$ cat src/rtl/imem_prog_loader_if.sv
// ---------------------------------------------------------------------------
// imem_prog_loader_if
//   Bundles the two buses of the program loader:
//     - the instruction stream (in_valid / in_data / in_ready handshake)
//     - the imem write port (imem_addr / imem_wdata / imem_we)
//   Modports:
//     master : host side, which feeds instructions and observes imem writes
//     slave  : the loader, which accepts instructions and drives the imem port
// ---------------------------------------------------------------------------
interface imem_prog_loader_if #(
    parameter int INSN_LEN = 32,
    parameter int ADDR_W   = 9
);
    logic                    in_valid;
    logic [INSN_LEN-1:0]     in_data;
    logic                    in_ready;
    logic [ADDR_W-1:0]       imem_addr;
    logic [4*INSN_LEN-1:0]   imem_wdata;
    logic                    imem_we;

    modport master (
        output in_valid,
        output in_data,
        input  in_ready,
        input  imem_addr,
        input  imem_wdata,
        input  imem_we
    );

    modport slave (
        input  in_valid,
        input  in_data,
        output in_ready,
        output imem_addr,
        output imem_wdata,
        output imem_we
    );
endinterface

$ cat src/rtl/imem_prog_loader.sv
// ---------------------------------------------------------------------------
// imem_prog_loader
//   Write-side companion of the 4-way instruction memory. Collects 32-bit
//   instructions from a valid/ready stream, packs four of them per 128-bit
//   fetch line (first instruction in the low bits) and writes each line to
//   base_addr + line index, wrapping modulo 2**ADDR_W. The core is held
//   stalled while a load is in flight.
// Ports:
//   clk        clock, all state on the rising edge
//   reset_x    asynchronous active-low reset
//   start      begin a load (sampled only when idle)
//   base_addr  first line address, captured on an accepted start
//   num_lines  number of lines to write, captured on an accepted start
//   flush      zero-pad and write the current partial line, then finish
//   bus        instruction stream + imem write port (slave side)
//   core_hold  stall request to the core while loading
//   done       one-cycle pulse when the load completes
// ---------------------------------------------------------------------------
module imem_prog_loader #(
    parameter int INSN_LEN = 32,
    parameter int ADDR_W   = 9
) (
    input  logic                  clk,
    input  logic                  reset_x,
    input  logic                  start,
    input  logic [ADDR_W-1:0]     base_addr,
    input  logic [ADDR_W:0]       num_lines,
    input  logic                  flush,
    imem_prog_loader_if.slave     bus,
    output logic                  core_hold,
    output logic                  done
);

    localparam int LINE_W = 4 * INSN_LEN;
    localparam logic [ADDR_W:0] ONE_LINE = {{ADDR_W{1'b0}}, 1'b1};

    typedef enum logic [1:0] {
        IDLE,
        COLLECT,
        WRITE,
        FIN
    } state_t;

    state_t              state;
    logic [ADDR_W-1:0]   base_q;
    logic [ADDR_W:0]     num_q;
    logic [ADDR_W:0]     line_cnt;
    logic [1:0]          slot_cnt;
    logic [LINE_W-1:0]   line_buf;
    logic                flush_q;

    logic                accept;
    logic                line_full;
    logic                last_line;
    logic [LINE_W-1:0]   merged;

    // The line as it will look after this cycle's accepted word (if any).
    // Slots not yet filled stay zero, so a flushed line is already padded.
    always_comb begin
        accept    = bus.in_valid && bus.in_ready;
        merged    = line_buf;
        if (accept) begin
            merged[slot_cnt*INSN_LEN +: INSN_LEN] = bus.in_data;
        end
        line_full = accept && (slot_cnt == 2'd3);
        last_line = (line_cnt + ONE_LINE) == num_q;
    end

    // Load sequencer. All outputs are registered; they are set on the edge
    // that enters the state in which they must be visible.
    // FIN: done/core_hold are already updated when entered from a write or a
    // flush; when entered straight from IDLE (num_lines == 0) one FIN cycle
    // passes with core_hold still high before done is raised.
    always_ff @(posedge clk or negedge reset_x) begin
        if (!reset_x) begin
            state          <= IDLE;
            base_q         <= '0;
            num_q          <= '0;
            line_cnt       <= '0;
            slot_cnt       <= '0;
            line_buf       <= '0;
            flush_q        <= 1'b0;
            bus.in_ready   <= 1'b0;
            bus.imem_addr  <= '0;
            bus.imem_wdata <= '0;
            bus.imem_we    <= 1'b0;
            core_hold      <= 1'b0;
            done           <= 1'b0;
        end else begin
            case (state)
                IDLE: begin
                    if (start) begin
                        base_q    <= base_addr;
                        num_q     <= num_lines;
                        line_cnt  <= '0;
                        slot_cnt  <= '0;
                        line_buf  <= '0;
                        flush_q   <= 1'b0;
                        core_hold <= 1'b1;
                        if (num_lines == '0) begin
                            state <= FIN;
                        end else begin
                            state        <= COLLECT;
                            bus.in_ready <= 1'b1;
                        end
                    end
                end

                COLLECT: begin
                    if (accept) begin
                        line_buf <= merged;
                        slot_cnt <= slot_cnt + 2'd1;
                    end
                    if (line_full || (flush && (accept || slot_cnt != 2'd0))) begin
                        // Full line, or a flush with at least one word held.
                        state          <= WRITE;
                        bus.in_ready   <= 1'b0;
                        bus.imem_we    <= 1'b1;
                        bus.imem_wdata <= merged;
                        bus.imem_addr  <= base_q + line_cnt[ADDR_W-1:0];
                        line_buf       <= '0;
                        slot_cnt       <= '0;
                        flush_q        <= flush;
                    end else if (flush) begin
                        // Flush on an empty line: nothing to write.
                        state        <= FIN;
                        bus.in_ready <= 1'b0;
                        done         <= 1'b1;
                        core_hold    <= 1'b0;
                    end
                end

                WRITE: begin
                    bus.imem_we <= 1'b0;
                    line_cnt    <= line_cnt + ONE_LINE;
                    if (flush_q || last_line) begin
                        state     <= FIN;
                        done      <= 1'b1;
                        core_hold <= 1'b0;
                    end else begin
                        state        <= COLLECT;
                        bus.in_ready <= 1'b1;
                    end
                end

                FIN: begin
                    if (done) begin
                        done  <= 1'b0;
                        state <= IDLE;
                    end else begin
                        done      <= 1'b1;
                        core_hold <= 1'b0;
                    end
                end

                default: begin
                    state <= IDLE;
                end
            endcase
        end
    end

endmodule
$ cat src/flat_wrapper.sv
// flat-port wrapper written by rule: the top's interface ports become plain ports
module imem_prog_loader_flat 
#(
    parameter int INSN_LEN = 32,
    parameter int ADDR_W   = 9
)
  (clk, reset_x, start, base_addr, num_lines, flush, core_hold, done, bus_in_valid, bus_in_data, bus_in_ready, bus_imem_addr, bus_imem_wdata, bus_imem_we);
  imem_prog_loader_if #(.INSN_LEN(INSN_LEN), .ADDR_W(ADDR_W)) bus_i ();
  input  logic clk;
  input  logic reset_x;
  input  logic start;
  input  logic [ADDR_W-1:0] base_addr;
  input  logic [ADDR_W:0] num_lines;
  input  logic flush;
  output logic core_hold;
  output logic done;
  input wire logic [$bits(bus_i.in_valid)-1:0] bus_in_valid;
  input wire logic [$bits(bus_i.in_data)-1:0] bus_in_data;
  output wire logic [$bits(bus_i.in_ready)-1:0] bus_in_ready;
  output wire logic [$bits(bus_i.imem_addr)-1:0] bus_imem_addr;
  output wire logic [$bits(bus_i.imem_wdata)-1:0] bus_imem_wdata;
  output wire logic [$bits(bus_i.imem_we)-1:0] bus_imem_we;
  assign bus_i.in_valid = bus_in_valid;
  assign bus_i.in_data = bus_in_data;
  assign bus_in_ready = bus_i.in_ready;
  assign bus_imem_addr = bus_i.imem_addr;
  assign bus_imem_wdata = bus_i.imem_wdata;
  assign bus_imem_we = bus_i.imem_we;
  imem_prog_loader #(.INSN_LEN(INSN_LEN), .ADDR_W(ADDR_W)) u_core (.clk(clk), .reset_x(reset_x), .start(start), .base_addr(base_addr), .num_lines(num_lines), .flush(flush), .bus(bus_i), .core_hold(core_hold), .done(done));
endmodule
$ cat config.mk
export PLATFORM = ihp-sg13g2
export DESIGN_NAME = imem_prog_loader_flat
export DESIGN_NICKNAME = d
export VERILOG_FILES = /design/src/rtl/imem_prog_loader_if.sv /design/src/rtl/imem_prog_loader.sv /design/src/flat_wrapper.sv
export SDC_FILE = /design/constraint.sdc
export NUM_CORES = 1
export LEC_CHECK = 0
export BUFFER_PORTS_ARGS = -buffer_cell sg13g2_buf_1
export CORE_MARGIN = 18
export CORE_UTILIZATION = 62
export DETAILED_ROUTE_END_ITERATION = 6
export HOLD_SLACK_MARGIN = 0.03
export PLACE_DENSITY = 0.9
export SLEW_MARGIN = 15
export SYNTH_ARGS = -nofsm -noshare
export SYNTH_HDL_FRONTEND = slang
export SYNTH_SLANG_ARGS = --single-unit
$ cat constraint.sdc
create_clock -name clk -period 2.16 [get_ports clk]
set_input_delay 0.108 -clock clk [delete_from_list [all_inputs] [get_ports clk]]
set_output_delay 0.108 -clock clk [all_outputs]
set_load 0.05 [all_outputs]
Yosys cells after proc, flatten, opt, wreduce, memory -nomap -nowiden --
Index checks and enable logic that the tools add are counted.
Storage, ports and cells: bits in registers 303, input bits 56, output and inout port bits 141
Cells by class: $add $sub $neg 4, eq/ne operators 16, shift-type cells 2, mux-type cells 40, reduce and logical (&&, ||, !) cells 24
Operators by type and width (count):
- $mux W128 | 4
- $pmux W128 S2 | 1
- $bwmux W128 | 1
- $shift A32 B34 Y128 const A | 1
- $shiftx A32 B34 Y128 | 1
- $neg A7 Y34 | 1
- $pmux W10 S2 | 1
- $mux W2 | 9
- $mux W1 | 16
- $ne A2 B2 Y1 const B | 6
- $add A10 B1 Y10 const B | 1
- $eq A10 B10 Y1 | 1
- $logic_not A10 Y1 | 1
- $mux W10 | 1
- $reduce_and A5 Y1 | 2
- $add A9 B9 Y9 | 1
- $reduce_and A3 Y1 | 3
- $pmux W2 S4 | 1
- $reduce_and A2 Y1 | 4
- $reduce_bool A2 Y1 | 4
- $eq A2 B2 Y1 const B | 3
- $ne A2 B1 Y1 const B | 3
- $pmux W1 S3 | 2
- $reduce_bool A3 Y1 | 2
- other kinds (11) | 16

Logic depth before layout (Yosys ltp) --
depth in word-level cells 7, depth in mapped cells 11, mapped depth without buffers 7

Worst setup path before layout --
Ideal clock, no wire load.
path kind register to register, start register u_core.bus.in_ready (netlist name), end register u_core.line_buf[0], setup time 116 ps, arrival 1375 ps, slack 669 ps, cell stages (with the launch flop) 11, buffers on the path 4, cell sequence dfrbpq_1 and2_1 buf_2 a22oi_1 buf_2 nand3_1 buf_2 nor4_2 buf_8 a22oi_1 inv_1
On the way: cells in the longest elaborated chain, start to end 6, elaborated cells between the ends (all ways) 11
RTL lines:
- $logic_and A1 B1 Y1 (*) | line imem_prog_loader.sv:60 | accept = bus.in_valid && bus.in_ready;
- $logic_or A1 B1 Y1 | line imem_prog_loader.sv:114 | if (line_full || (flush && (accept || slot_cnt != 2'd0))) begin
- $logic_and A1 B1 Y1 | line imem_prog_loader.sv:114
- $logic_or A1 B1 Y1 | line imem_prog_loader.sv:114
- $ne A3 B1 Y1 (no line) / $mux W128 (equally long branches)
- $reduce_and A3 Y1 (no line) / $pmux W128 S2 (equally long branches)
- to (signal assigned) | line imem_prog_loader.sv:111 | line_buf <= merged;
- to (decl) | line imem_prog_loader.sv:49 | logic [LINE_W-1:0] line_buf;
Mark *: on every way between the ends. The rest lies on a longest branch, timed or not. The select of a mux whose other input is x is not followed. A chain may end at the register's enable or synchronous reset.

Final worst setup path --
start input port flush, end register u_core.line_buf[92]
On the way: cells in the longest elaborated chain, start to end 4, elaborated cells between the ends (all ways) 6
RTL lines:
- from (decl) | line flat_wrapper.sv:14 | input logic flush;
- $logic_and A1 B1 Y1 (*) | line imem_prog_loader.sv:114
- $logic_or A1 B1 Y1 (*) | line imem_prog_loader.sv:114
- $ne A3 B1 Y1 (no line) / $mux W128 (equally long branches)
- $reduce_and A3 Y1 (no line) / $pmux W128 S2 (equally long branches)
Mark *: on every way between the ends. The rest lies on a longest branch, timed or not.

==> run metrics <==
area leader, netlist=dfrbpq_1; ratio of cells with drive above 1 in the final layout=4.49%; cell area after layout=29100 µm²; drt drc=0; status=finished clean; Clock H-tree levels=3; Area Overhead vs Synth=16.5%; Comb pwr share=23.2%; CTS sink cnt=303; Metal4 WL post-DR=2930 µm; final net count=1815; Detailed Place HPWL=38300 µm; Final Hold Violating Endpoints=0; vias per cell=6.54; P_sw=0.00508 W; Ports=197; CP Launch Type=primary input; first-pass iteration count of the detailed router=5; first-pass GRT wire length=81300 µm; Die Y-Extent=237 µm; largest vdd supply drop=11700 µV; pins over their fanout limit=0; Metal3 Wirelength=21500 µm; setup violators final=0; kind of critical path=in -> reg; CTS tree=built; main flop type after synthesis=dfrbpq_1; crit path max-delay cell type=dlygate4sd3_1; initial core utilization=63.5%; WL Metal2=27900 µm; latest clock arrival within the worst-skew pair=310 ps; Synth top area share=59.5%; TNS Setup=0 ps; count of different cell masters after synthesis=33; unrepaired setup endpoints after global routing=no; share of power burned in registers=51.9%; Routed WL per cell=29.7 µm; CP bufs+invs=5; CTS Buf Count=47; final WL=52400 µm; Mapped Cells=1431; placed instance area=26700 µm²; largest net degree at the start of global routing=9; Synth Area per Inst=17.5 µm²; fill count=1568; TAP cells=0; Largest stage delay, worst path=360 ps; warnings from Yosys=1; max_slew headroom=82.7%; DIE WIDTH=237 µm; Top delay family on crit path=buffers and inverters; Slew Viols, Final=0; Pwr Total=0.0184 W; clock root buffer=buf_8; clock group share of total power=24.9%; crit path DAT=2130 ps; Cell Chain, Critical Path=dlygate4sd3_1 > buf_1 > a21o_1 > a22oi_1 > nand3_1 > nor2b_1 > buf_1 > buf_2 > a22oi_1 > inv_1; DRT iter0 DRCs=832; FP Rows=52; Worst Hold Class=in -> reg; Post-CTS Resized=0; initial antenna violation count=0; power density over cell area=631 nW/µm²; Worst EP required=2340 ps; Leak=858 nW; max cap viols=0; Die ar.=56000 µm²; crit share post-route=90.2%; vias in the first global route=11300; Switching Share=27.7%; fmax=0.513 GHz; CP max FO=8; CTS Buffer Depth=3; port bufs=196; synthesized cell area=25000 µm²; CTS clk-pin slew, worst paths=30 ps; via count=11500; clk_skew=11.5 ps; gpl congestion=0.523; Final ANT Viol Nets=0; Worst Setup End Kind=register; ranking of synthesized cells by area=dfrbpq_1, o21ai_1, a21oi_1; P_int=0.0133 W; final hold slack=104 ps; sequential share of the synthesized area=59.5%; Final min period=1950 ps; antenna diode count=0; Post-Syn Nets=1487; GRT overflow=0; #FFs+latches synth=303; Overall Global Routing Usage=12.3%; Worst Tran Pin Value=433 ps; Core ar.=39300 µm²
## power groups by stage
stage,Combinational (W),Sequential (W),Clock [W]
floorplan,0.00211,0.0104,0
global placement,0.00401,0.00951,0
detailed placement,0.00414,0.00956,0
CTS,0.00421,0.00950,0.00457
global route,0.00462,0.00961,0.00478
finish,0.00426,0.00952,0.00458
## cell families after synthesis
logic type | Yosys count | synth area share, %
flip-flops | 303 | 59.5
XOR/XNOR | 23 | 1.34
buffers and inverters | 265 | 7.74
AO/OA/AOI/OAI | 427 | 16.5
multiplexers | 24 | 1.74
AND/OR/NAND/NOR | 389 | 13.2
## layout make-up
type,count,area (µm²),area share [%]
multi-input cells,863,8200,28.2
clock inverters,1,5.44,0.0187
repair buffers,425,3380,11.6
flip-flops and latches,303,14800,51.0
clock buffers,49,2030,6.96
inverters,119,650,2.23
## sequential cells by signal, indices dropped and copies added (netlist names), 2 cells and up
register	count
u_core.base_q	9
u_core.bus.imem_addr	9
u_core.bus.imem_wdata	128
u_core.line_buf	128
u_core.line_cnt	10
u_core.num_q	10
u_core.slot_cnt	2
u_core.state	2
## final timing paths
check,start,end,slack (ps),cells after the start
worst min register to register,u_core.line_buf[99],u_core.line_buf[99],270,1
max in group asynchronous,reset_x,u_core.line_buf[41],1250,4
worst max-delay path,flush,u_core.line_buf[92],210,10
worst max register to register,u_core.slot_cnt[0],u_core.line_buf[92],260,8
worst min-delay path,bus_in_data[30],u_core.line_buf[30],100,3
min in group asynchronous,reset_x,u_core.line_buf[9],140,1
## worst register-to-register path: stages, from the launching register on
cell	delay, ps
dfrbpq_1	230
a21o_1	130
a22oi_1	200
nand3_1	350
nor2b_1	340
buf_1	210
buf_2	150
a22oi_1	110
inv_1	60
## cell usage after synthesis (11+ instances only)
master,n
nor2b_1,101
buf_1,119
inv_1,118
and2_1,71
dfrbpq_1,303
buf_2,14
nor3_1,11
a21oi_1,137
nor2_1,15
xnor2_1,16
nand3_1,11
nand2_1,152
o21ai_1,165
a22oi_1,111
mux2_1,24
## timing repair
action	4_1_cts	5_1_grt
hold endpoints to repair	20	0
hold buffers	20	0
setup buffers	0	0
## layer usage
layer | up-vias | share of wire, % | track usage [%]
Metal5 | - | 0.027 | 0
Metal4 | 2 | 5.6 | 0.631
Metal3 | 447 | 41 | 17.8
Metal2 | 5393 | 53 | 32.1
Metal1 | 5670 | - | -
## placed cells by master (no fill, tap or decap)
master / synthesis / routed
buf_4: 4 / 2
or4_1: 1 / 1
nand2_1: 152 / 152
or3_1: 1 / 1
or2_1: 3 / 3
nand2b_1: 6 / 6
nor2b_1: 101 / 101
dlygate4sd3_1: 0 / 20
and3_1: 4 / 4
buf_2: 14 / 20
nor4_1: 3 / 3
nor2_1: 15 / 15
nand4_1: 5 / 5
dfrbpq_1: 303 / 303
and2_1: 71 / 71
nor3_1: 11 / 11
nand3_1: 11 / 11
inv_1: 118 / 119
buf_1: 119 / 379
and2_2: 1 / 1
mux2_1: 24 / 24
a21oi_1: 137 / 137
a21o_1: 10 / 10
xor2_1: 7 / 7
xnor2_1: 16 / 16
inv_2: 1 / 1
buf_8: 8 / 13
nor4_2: 1 / 1
a221oi_1: 4 / 4
buf_16: 1 / 40
o21ai_1: 165 / 165
nand3b_1: 2 / 2
and4_2: 1 / 1
a22oi_1: 111 / 111
## stage by stage
| step | std cells | worst slack, ps | util (%) |
|---|---|---|---|
| 6_report | 1760 | 212 | 74.0 |
| 5_1_grt | 1760 | 57.9 | 74.0 |
| 4_1_cts | 1760 | 246 | 74.0 |
| 3_5_place_dp | 1690 | 309 | 68.0 |
| 3_3_place_gp | 1690 | 404 | 68.0 |
| 2_1_floorplan | 1431 | 669 | - |
No activity file was read; power rests on OpenSTA's default activity.
